## config.mk

```make
export PLATFORM = ihp-sg13g2
export DESIGN_NAME = fetch_stage
export DESIGN_NICKNAME = d
export VERILOG_FILES = /design/src/rtl/fetch_stage.sv
export SDC_FILE = /design/constraint.sdc
export NUM_CORES = 1
export LEC_CHECK = 0
export ABC_CLOCK_PERIOD_IN_PS = 1500
export BUFFER_PORTS_ARGS = -buffer_cell sg13g2_buf_2
export CAP_MARGIN = 20
export CORE_MARGIN = 25
export CORE_UTILIZATION = 36
export CTS_BUF_LIST = sg13g2_buf_8 sg13g2_buf_16
export DETAILED_ROUTE_END_ITERATION = 16
export SLEW_MARGIN = 20
export SYNTH_ARGS = -nofsm -noshare
export SYNTH_HDL_FRONTEND = slang
export SYNTH_SLANG_ARGS = --single-unit
```

## constraint.sdc

```tcl
create_clock -name clk -period 1.5 [get_ports clk]
set_input_delay 0.15 -clock clk [delete_from_list [all_inputs] [get_ports clk]]
set_output_delay 0.15 -clock clk [all_outputs]
set_load 0.01 [all_outputs]
```

## src/rtl/fetch_stage.sv

```systemverilog
// Fetch stage of the 5-stage MIPS pipeline.
// Holds the fetch PC, flags illegal fetch addresses (AdEL), and owns the F/D
// pipeline register consumed by decode. Redirects come from decode
// (branch/jump), from CP0 exception entry and from eret.
module fetch_stage #(
    parameter logic [31:0] RESET_PC  = 32'h0000_3000,
    parameter logic [31:0] EXC_ENTRY = 32'h0000_4180,
    parameter logic [31:0] IM_BASE   = 32'h0000_3000,
    parameter int unsigned IM_WORDS  = 4096
) (
    input  logic        clk,
    input  logic        reset,
    input  logic        stall,
    input  logic [31:0] npc,
    input  logic        npc_take,
    input  logic        is_jb_D,
    input  logic        exc_req,
    input  logic        eret_req,
    input  logic [31:0] epc,
    input  logic [31:0] imem_rdata,
    output logic [31:0] pc_F,
    output logic [31:0] instr_D,
    output logic [31:0] PC_D,
    output logic [4:0]  ExcCode_D,
    output logic        bd_D
);

    localparam logic [4:0]  EXC_ADEL = 5'd4;
    localparam logic [4:0]  EXC_NONE = 5'd0;
    localparam logic [32:0] IM_END   = {1'b0, IM_BASE} + 33'(4 * IM_WORDS);

    logic fetch_err;
    logic flush;

    // Address check on the current fetch PC; the comparison is done in 33 bits
    // so an IM window ending exactly at 2^32 does not wrap to zero.
    always_comb begin
        fetch_err = 1'b0;
        flush     = exc_req | eret_req;
        if ((pc_F[1:0] != 2'b00) ||
            (pc_F < IM_BASE) ||
            ({1'b0, pc_F} >= IM_END)) begin
            fetch_err = 1'b1;
        end
    end

    // PC and F/D register: reset beats exception beats eret beats stall; a
    // flush inserts a nop bubble whose PC_D still gives CP0 a usable EPC.
    always_ff @(posedge clk) begin
        if (reset) begin
            pc_F      <= RESET_PC;
            instr_D   <= 32'd0;
            PC_D      <= RESET_PC;
            ExcCode_D <= EXC_NONE;
            bd_D      <= 1'b0;
        end else if (flush) begin
            pc_F      <= exc_req ? EXC_ENTRY : epc;
            instr_D   <= 32'd0;
            PC_D      <= pc_F;
            ExcCode_D <= EXC_NONE;
            bd_D      <= 1'b0;
        end else if (!stall) begin
            pc_F      <= npc_take ? npc : (pc_F + 32'd4);
            instr_D   <= fetch_err ? 32'd0 : imem_rdata;
            PC_D      <= pc_F;
            ExcCode_D <= fetch_err ? EXC_ADEL : EXC_NONE;
            bd_D      <= is_jb_D;
        end
    end

endmodule

```

## ihp-sg13g2_excerpts/config.mk

```make
# From ihp-sg13g2/config.mk (excerpt)
# A value set with ?= is a default, which the design's own settings replace.
export DONT_USE_CELLS += \
sg13g2_lgcp_1 \
sg13g2_sighold \
sg13g2_slgcp_1 \
sg13g2_dfrbp_2
export MIN_ROUTING_LAYER    ?= Metal2
export MAX_ROUTING_LAYER    ?= Metal5
```

## ihp-sg13g2_excerpts/tech.lef

```lef
# From ihp-sg13g2/lef/sg13g2_tech.lef (excerpt)
LAYER Metal2
  TYPE ROUTING ;
  DIRECTION VERTICAL ;
  PITCH 0.48 ;
  WIDTH 0.20 ;
END Metal2
LAYER Metal3
  TYPE ROUTING ;
  DIRECTION HORIZONTAL ;
  PITCH 0.42 ;
  WIDTH 0.20 ;
END Metal3
LAYER Metal4
  TYPE ROUTING ;
  DIRECTION VERTICAL ;
  PITCH 0.48 ;
  WIDTH 0.20 ;
END Metal4
LAYER Metal5
  TYPE ROUTING ;
  DIRECTION HORIZONTAL ;
  PITCH 0.42 ;
  WIDTH 0.20 ;
END Metal5
# From ihp-sg13g2/lef/sg13g2_stdcell.lef (excerpt)
SITE CoreSite
  CLASS CORE ;
  SIZE 0.48 BY 3.78 ;
END CoreSite
```

## ihp-sg13g2_excerpts/setRC.tcl

```tcl
# From ihp-sg13g2/setRC.tcl (excerpt)
# Resistance in kohm and capacitance in pF, per um of wire. Final timing uses extracted values instead.
set_layer_rc -layer Metal2 -resistance 2.53519E-03 -capacitance 1.69121E-04
set_layer_rc -layer Metal3 -resistance 1.54329E-03 -capacitance 1.82832E-04
set_layer_rc -layer Metal4 -resistance 6.31424E-04 -capacitance 1.66454E-04
set_layer_rc -layer Metal5 -resistance 6.84051E-04 -capacitance 8.57431E-05
set_wire_rc -signal -resistance 2.07259E-03 -capacitance 1.73072E-04
set_wire_rc -clock -resistance 2.48603E-03 -capacitance 1.44812E-04
```

## ihp-sg13g2_excerpts/cells.lib

```liberty
/* Parts of the Liberty data used for synthesis and timing (excerpt, values as in the source). It
   holds, for a selection of cell families, the type with the most instances after synthesis. It
   also covers part of the worst setup path after layout. Some of that path's arcs have their delay
   table, in full. Other cells, attributes and tables are omitted. */
/* ihp-sg13g2/lib/sg13g2_stdcell_typ_1p20V_25C.lib */
library (sg13g2_stdcell_typ_1p20V_25C) {
  delay_model : table_lookup;
  capacitive_load_unit (1,pf);
  leakage_power_unit : "1pW";
  time_unit : "1ns";
  voltage_unit : "1V";
  nom_temperature : 25;
  nom_voltage : 1.2;
  operating_conditions (sg13g2_stdcell_typ_1p20V_25C) {
    process : 1;
    temperature : 25;
    voltage : 1.2;
  }
  lu_table_template (TIMING_DELAY_7x7ds1) {
    variable_1 : input_net_transition;
    variable_2 : total_output_net_capacitance;
  }
  cell (sg13g2_a21oi_1) {
    area : 9.072;
    cell_leakage_power : 114.477;
    pin (Y) {
      direction : "output";
      function : "!((A1*A2)+B1)";
    }
    pin (A1) {
      direction : "input";
      capacitance : 0.00301392;
    }
    pin (A2) {
      direction : "input";
      capacitance : 0.00304949;
    }
    pin (B1) {
      direction : "input";
      capacitance : 0.00287829;
    }
  }
  cell (sg13g2_and4_2) {
    area : 16.3296;
    pin (X) {
      direction : "output";
      function : "(A*B*C*D)";
      timing () {
        related_pin : "A";
        timing_sense : positive_unate;
        timing_type : combinational;
        cell_rise (TIMING_DELAY_7x7ds1) {
          index_1 ("0.0186, 0.0966, 0.174, 0.3294, 0.6408, 1.263, 2.5074");
          index_2 ("0.001, 0.0468, 0.078, 0.1296, 0.216, 0.36, 0.6");
          values ( \
            "0.14227, 0.241777, 0.28901, 0.363027, 0.483532, 0.683175, 1.01573", \
            "0.174226, 0.273951, 0.321487, 0.395438, 0.516409, 0.717071, 1.04849", \
            "0.202519, 0.303009, 0.350588, 0.424863, 0.54581, 0.745874, 1.07851", \
            "0.246947, 0.350296, 0.398105, 0.472495, 0.593498, 0.793834, 1.12605", \
            "0.312647, 0.424253, 0.472528, 0.545647, 0.667243, 0.867597, 1.19993", \
            "0.405162, 0.530017, 0.580158, 0.654325, 0.773821, 0.972674, 1.30435", \
            "0.534839, 0.684228, 0.736955, 0.815581, 0.936277, 1.13238, 1.46315" \
          );
        }
      }
    }
    pin (A) {
      direction : "input";
      capacitance : 0.00237367;
    }
    pin (B) {
      direction : "input";
      capacitance : 0.00249258;
    }
    pin (C) {
      direction : "input";
      capacitance : 0.00249039;
    }
    pin (D) {
      direction : "input";
      capacitance : 0.0024971;
    }
  }
  cell (sg13g2_buf_1) {
    area : 7.2576;
    cell_leakage_power : 110.317;
    pin (X) {
      direction : "output";
      function : "A";
    }
    pin (A) {
      direction : "input";
      capacitance : 0.00226339;
    }
  }
  cell (sg13g2_dfrbpq_1) {
    area : 48.9888;
    cell_leakage_power : 510.516;
    pin (Q) {
      direction : "output";
      function : "IQ";
    }
    pin (CLK) {
      direction : "input";
      capacitance : 0.00276968;
    }
    pin (D) {
      direction : "input";
      capacitance : 0.00141962;
    }
    pin (RESET_B) {
      direction : "input";
      capacitance : 0.00508666;
    }
    ff (IQ,IQN) {
      clear : "RESET_B'";
      clocked_on : "CLK";
      next_state : "D";
    }
  }
  cell (sg13g2_nand2_1) {
    area : 7.2576;
    cell_leakage_power : 81.2456;
    pin (Y) {
      direction : "output";
      function : "!(A*B)";
    }
    pin (A) {
      direction : "input";
      capacitance : 0.00288593;
    }
    pin (B) {
      direction : "input";
      capacitance : 0.00297812;
    }
  }
  cell (sg13g2_nor2_1) {
    area : 7.2576;
    cell_leakage_power : 82.9235;
    pin (Y) {
      direction : "output";
      function : "!(A+B)";
    }
    pin (A) {
      direction : "input";
      capacitance : 0.00304068;
    }
    pin (B) {
      direction : "input";
      capacitance : 0.00291906;
    }
  }
  cell (sg13g2_o21ai_1) {
    area : 9.072;
    pin (Y) {
      direction : "output";
      function : "!((A1+A2)*B1)";
      timing () {
        related_pin : "A2";
        timing_sense : negative_unate;
        timing_type : combinational;
        cell_fall (TIMING_DELAY_7x7ds1) {
          index_1 ("0.0186, 0.0966, 0.174, 0.3294, 0.6408, 1.263, 2.5074");
          index_2 ("0.001, 0.0234, 0.039, 0.0648, 0.108, 0.18, 0.3");
          values ( \
            "0.0393224, 0.133673, 0.19786, 0.304057, 0.481726, 0.777599, 1.27088", \
            "0.0625656, 0.168741, 0.233757, 0.340186, 0.518086, 0.81456, 1.30742", \
            "0.0752713, 0.197652, 0.26575, 0.373535, 0.551716, 0.848064, 1.34173", \
            "0.0903018, 0.244209, 0.320506, 0.435625, 0.617644, 0.914489, 1.40805", \
            "0.105905, 0.314431, 0.408094, 0.540585, 0.739224, 1.04678, 1.54334", \
            "0.119384, 0.412472, 0.536391, 0.703169, 0.938571, 1.28172, 1.80436", \
            "0.127418, 0.532428, 0.707497, 0.935265, 1.23622, 1.65535, 2.25106" \
          );
        }
      }
    }
    pin (A1) {
      direction : "input";
      capacitance : 0.00337155;
    }
    pin (A2) {
      direction : "input";
      capacitance : 0.0033406;
    }
    pin (B1) {
      direction : "input";
      capacitance : 0.00320963;
    }
  }
}
```

# Yosys cells after proc, flatten, opt, wreduce, memory -nomap -nowiden
# Cells that the tools add are included.
[word_totals]
reg_bits = 102
latch_bits = 0
ram_bits = 0
mem_bits_ro = 0
in_bits = 103
out_inout_bits = 102
word_cells = 23
mem_count = 0
[op_classes]
addsub = 1
n_mul = 0
div_mod_pow = 0
order_cmp = 2
eq_ne = 1
shift = 0
mux = 9
n_bitwise = 1
n_reduce_logical = 4
[op_table]
columns = ["operator", "count"]
rows = [
  ["32-bit two-way mux", 7],
  ["32-bit by 3-bit adder with 32-bit output (second input constant)", 1],
  ["32-bit by 15-bit greater-or-equal comparator with 1-bit output (second input constant)", 1],
  ["32-bit by 14-bit less-than comparator with 1-bit output (second input constant)", 1],
  ["3-bit two-way mux", 1],
  ["1-bit logical OR", 2],
  ["2-bit by 1-bit != test with 1-bit output (second input constant)", 1],
  ["2-bit nonzero test", 1],
  ["2-bit OR reduction", 1],
  ["1-bit two-way mux", 1],
  ["1-bit OR", 1],
]

# Longest topological paths before layout
[logic_depth]
word_depth = 5
ltp_mapped = 9
depth_no_buf = 5

# Worst setup path before layout
# No wires, ideal clock.
[synth_path]
path_kind = "register to register"
from = "register pc_F[2]"
to = "register pc_F[27]"
t_arrival_ns = 1.191
t_required_ns = 1.382
setup_slack_ns = 0.191
stages_incl_launch_ff = 9
period_less_slack_ns = 1.309
cell_sequence = "dfrbpq_1 > buf_16 > nand4_1 > buf_4 > nor4_2 > buf_8 > nand3_1 > o21ai_1 > and3_1"
[synth_between]
elab_chain_len = 4
[synth_rtl]
columns = ["item", "line_no", "text"]
rows = [
  ["start, declared", "21", "output logic [31:0] pc_F,"],
  ["start signal, assigned", "57", "pc_F <= exc_req ? EXC_ENTRY : epc;"],
  ["start signal, assigned", "63", "pc_F <= npc_take ? npc : (pc_F + 32'd4);"],
  ["32-bit by 3-bit adder with 32-bit output", "63", ""],
  ["32-bit two-way mux", "63", ""],
  ["32-bit two-way mux", "62", "end else if (!stall) begin"],
  ["32-bit two-way mux", "56", "end else if (flush) begin"],
]
# Every way passes these cells. The select of a mux whose other input is x is not followed.
# A chain may end at the register's enable or synchronous reset.

# Worst setup path after layout
[layout_path]
from = "register pc_F[2]"
to = "register pc_F[17]"
# Same word-level chain as after synthesis.

# Use of the excerpt's cells after synthesis
[synth_cell_usage]
columns = ["lib_cell", "count", "area_um2"]
rows = [
  ["dfrbpq_1", 98, 4800.9],
  ["nand2_1", 82, 595.1],
  ["a21oi_1", 73, 662.3],
  ["nor2_1", 57, 413.7],
  ["buf_1", 44, 319.3],
  ["o21ai_1", 40, 362.9],
  ["other types (28)", 270, 3017.8],
  ["total", 664, 10171.9],
]

# Cell delays on the worst setup path of the routed design
# Loads are pin plus wire capacitance. Wire resistance can move a delay away from a plain table lookup.
[layout_path_start]
path_kind = "register to register"
launch_clock_arrival_ns = 0.3029
[layout_arcs]
columns = ["lib_cell", "pins", "edge_in_out", "wire_delay_in_ns", "input_transition_ns", "load_cap_pF", "arc_delay_ns"]
rows = [
  ["dfrbpq_1", "CLK -> Q", "rise -> rise", 0.0000, 0.0300, 0.0103, 0.1889],
  ["buf_1", "A -> X", "rise -> rise", 0.0000, 0.0512, 0.0399, 0.1754],
  ["and4_2", "A -> X", "rise -> rise", 0.0000, 0.1678, 0.0252, 0.2531],
  ["nand4_1", "A -> Y", "rise -> fall", 0.0003, 0.0857, 0.0096, 0.1504],
  ["nor4_1", "D -> Y", "fall -> rise", 0.0002, 0.1415, 0.0129, 0.2524],
  ["o21ai_1", "A2 -> Y", "rise -> fall", 0.0001, 0.2801, 0.0035, 0.1017],
  ["a221oi_1", "B1 -> Y", "fall -> rise", 0.0000, 0.0624, 0.0029, 0.1274],
]
[layout_capture]
t_arrival_ns = 1.5528
t_required_ns = 1.6589
setup_slack_ns = 0.1061

==> flow_summary.json <==
{
  "first_pass_iters": 5,
  "tns_ns": 0,
  "fp-row-count": 44,
  "viasPerCell": 5.69,
  "vdd_ir_drop_max_mv": 14.1,
  "synth_warnings": 1,
  "required_ns": 1.66,
  "gp_congestion": 0.576,
  "holdPathStages": 3,
  "power_density_nw_per_um2": 497,
  "end_kind": "flop",
  "initial_core_util": 0.365,
  "worstReg2RegStart": "pc_F[2]$_SDFFE_PP0P_",
  "ff2ff_path_depth": 6,
  "cp_max_fo": 8,
  "cts_sinks": 98,
  "ctsLongestPathBuffers": 2,
  "final_common_cell": "buf_2",
  "place_inst": 983,
  "final_cells": 1025,
  "fmax_mhz": 717,
  "drc": 0,
  "grt_overflow": 0,
  "holdPathEnd": "instr_D[7]$_SDFFE_PP0N_",
  "core-area_sq_um": 27900,
  "grt_pass1_wl_microns": 42700,
  "antenna_found_initial": 0,
  "finalHoldViolations": 0,
  "layout_common_cells": "206 x buf_2, 98 x dfrbpq_1, 98 x tiehi",
  "synth-seq-area-share": 0.472,
  "nNetsFinal": 1116,
  "cts_tree": "built",
  "maxSlewViolCount": 0,
  "vias": 5830,
  "setup_viol": 0,
  "rr_endpoint": "pc_F[17]$_SDFFE_PP0P_",
  "avgSynthCellArea_sq_um": 15.3,
  "rsz0062_at_grt": "true",
  "clkTransAtPathRegs_ns": 0.03,
  "power_leakage_nw": 957,
  "n_fill_cell": 1702,
  "drive_above_1_share": 0.225,
  "wirelength_microns": 29600,
  "cp.arrival_ns": 1.55,
  "critPathKind": "flop to flop",
  "taps": 0,
  "htreeDepth": 4,
  "grt_use_total": 0.0815,
  "portBuffers": 200,
  "grt_pass1_vias": 5888,
  "finalClockSkew_ns": 0.0115,
  "rrSetupSlack_ns": 0.11,
  "die-width_microns": 218,
  "fin_crit_sh": 0.929,
  "drv_fanout": 1,
  "maxCapViolCount": 0,
  "drt-initial-drc-count": 447,
  "insertion_delay_ns": 0.31,
  "antenna_cells": 0,
  "outcome": "finished, violations left",
  "min-delay-path-class": "primary input to flop",
  "die-height_microns": 218,
  "dp_hpwl_microns": 24300,
  "synth.distinct_cells": 34,
  "worstMarginPinSlew_ns": 0.319,
  "worstSetupStartpointType": "flop",
  "root_buffer": "buf_8",
  "violations": "fanout limit",
  "syn-instance-count": 664,
  "grt_max_degree": 17,
  "min_period_ns": 1.39,
  "wl_per_cell_microns": 28.8,
  "area_growth_syn_to_layout_pct": 33.4,
  "max-slew-margin-rel": 0.873,
  "cts_inserted_buffers": 17,
  "synth_top_area_share": 0.472,
  "synthTopCellsByArea": "dfrbpq_1 47%, a21oi_1 6.5%, nand2_1 5.9%",
  "io_pins": 205,
  "die-area_sq_um": 47600,
  "synth-seq-cells": 98,
  "drtAntennaViolNets": 0,
  "synth_area_leader_cell": "dfrbpq_1",
  "synth_area_sq_um": 10200,
  "worstHoldStart": "imem_rdata[7]"
}
[cell families after synthesis]
group	count (synthesis)	share of synthesized area
AOI/OAI and AO/OA	170	0.168
xor gates and xnor gates	11	0.0157
buffers and inverters	99	0.0999
DFF	98	0.472
muxes	2	0.00357
other	2	0.00143
and+or+nand+nor	282	0.240
[flip-flops by register name, indices dropped and copies added (netlist names)]
name and flops:
PC_D 32, instr_D 32, pc_F 32, ExcCode_D 1, bd_D 1
[metal layers]
| metal | global-route usage | wire length, microns | vias up |
|---|---|---|---|
| Metal1 | - | - | 2987 |
| Metal2 | 0.195 | 14600 | 2668 |
| Metal3 | 0.136 | 13600 | 175 |
| Metal4 | 0.00101 | 1290 | 0 |
| Metal5 | 0 | 0 | - |
[how the worst max path moves through the flow]
stage                                     from                    end  slack (ns)  depth (start not counted)
after floorplan           pc_F[2]$_SDFFE_PP0P_  pc_F[27]$_SDFFE_PP0P_        0.19                          8
after global placement    pc_F[5]$_SDFFE_PP0P_  pc_F[23]$_SDFFE_PP0P_        0.16                          6
after detailed placement  pc_F[5]$_SDFFE_PP0P_  pc_F[27]$_SDFFE_PP0P_        0.10                          6
after CTS                 pc_F[5]$_SDFFE_PP0P_  pc_F[29]$_SDFFE_PP0P_        0.05                          6
after global routing      pc_F[2]$_SDFFE_PP0P_  pc_F[17]$_SDFFE_PP0P_       -0.02                          6
final                     pc_F[2]$_SDFFE_PP0P_  pc_F[17]$_SDFFE_PP0P_        0.11                          6
[Yosys cell counts]
cell type,number
nor4_1,13
xor2_1,3
nor3_1,28
and4_1,2
buf_16,1
or2_1,5
a221oi_1,13
tielo,1
nand4_1,15
nor2_1,57
a22oi_1,37
nor3_2,1
mux2_1,2
buf_1,44
a21o_1,7
dfrbpq_1,98
nor4_2,2
o21ai_1,40
or4_1,2
buf_8,16
nand2_1,82
tiehi,1
or3_1,2
a21oi_1,73
buf_4,3
inv_1,24
and3_1,5
buf_2,11
and2_1,13
xnor2_1,8
nor2b_1,18
nand3_1,26
nand3b_1,1
nand2b_1,10
[critical path: stages, from the launching register on]
cell      delay (ns)
dfrbpq_1        0.19
buf_1           0.18
and4_2          0.25
nand4_1         0.15
nor4_1          0.25
o21ai_1         0.10
a221oi_1        0.13
[where the power goes]
part / internal, mW / total, mW / switching, mW
logic: 0.260 / 0.616 / 0.356
registers: 3.63 / 3.68 / 0.0473
clock network: 1.63 / 2.45 / 0.828
total: 5.52 / 6.75 / 1.23
[stage by stage]
stage / total power, mW / area [sq um] / hold WS (ns) / worst slack, ns / utilization
after floorplan: 4.07 / 10900 / 0.256 / 0.191 / -
after global placement: 4.30 / 12600 / 0.281 / 0.157 / 0.451
after detailed placement: 4.31 / 12600 / 0.286 / 0.104 / 0.451
after CTS: 6.78 / 13400 / 0.0162 / 0.0507 / 0.480
after global routing: 6.98 / 13600 / 0.0000900 / -0.0209 / 0.487
final: 6.75 / 13600 / 0.0316 / 0.106 / 0.487
[timing repair]
item,CTS,global route
hold buffers,0,10
setup buffers,0,1
endpoints found under the setup margin,0,13
endpoints found under the hold margin,0,10
gates resized for setup,0,2
[area by class of cell]
cell class,instances,area [sq um],area share
clock inverter,14,76.2,0.00562
tie,102,740,0.0546
inverter,24,131,0.00963
sequential,98,4800,0.354
clock buffer,17,749,0.0552
timing repair buffer,305,2730,0.201
multi-input combinational,465,4340,0.320
Note: power is estimated with default switching activity, not from simulation.
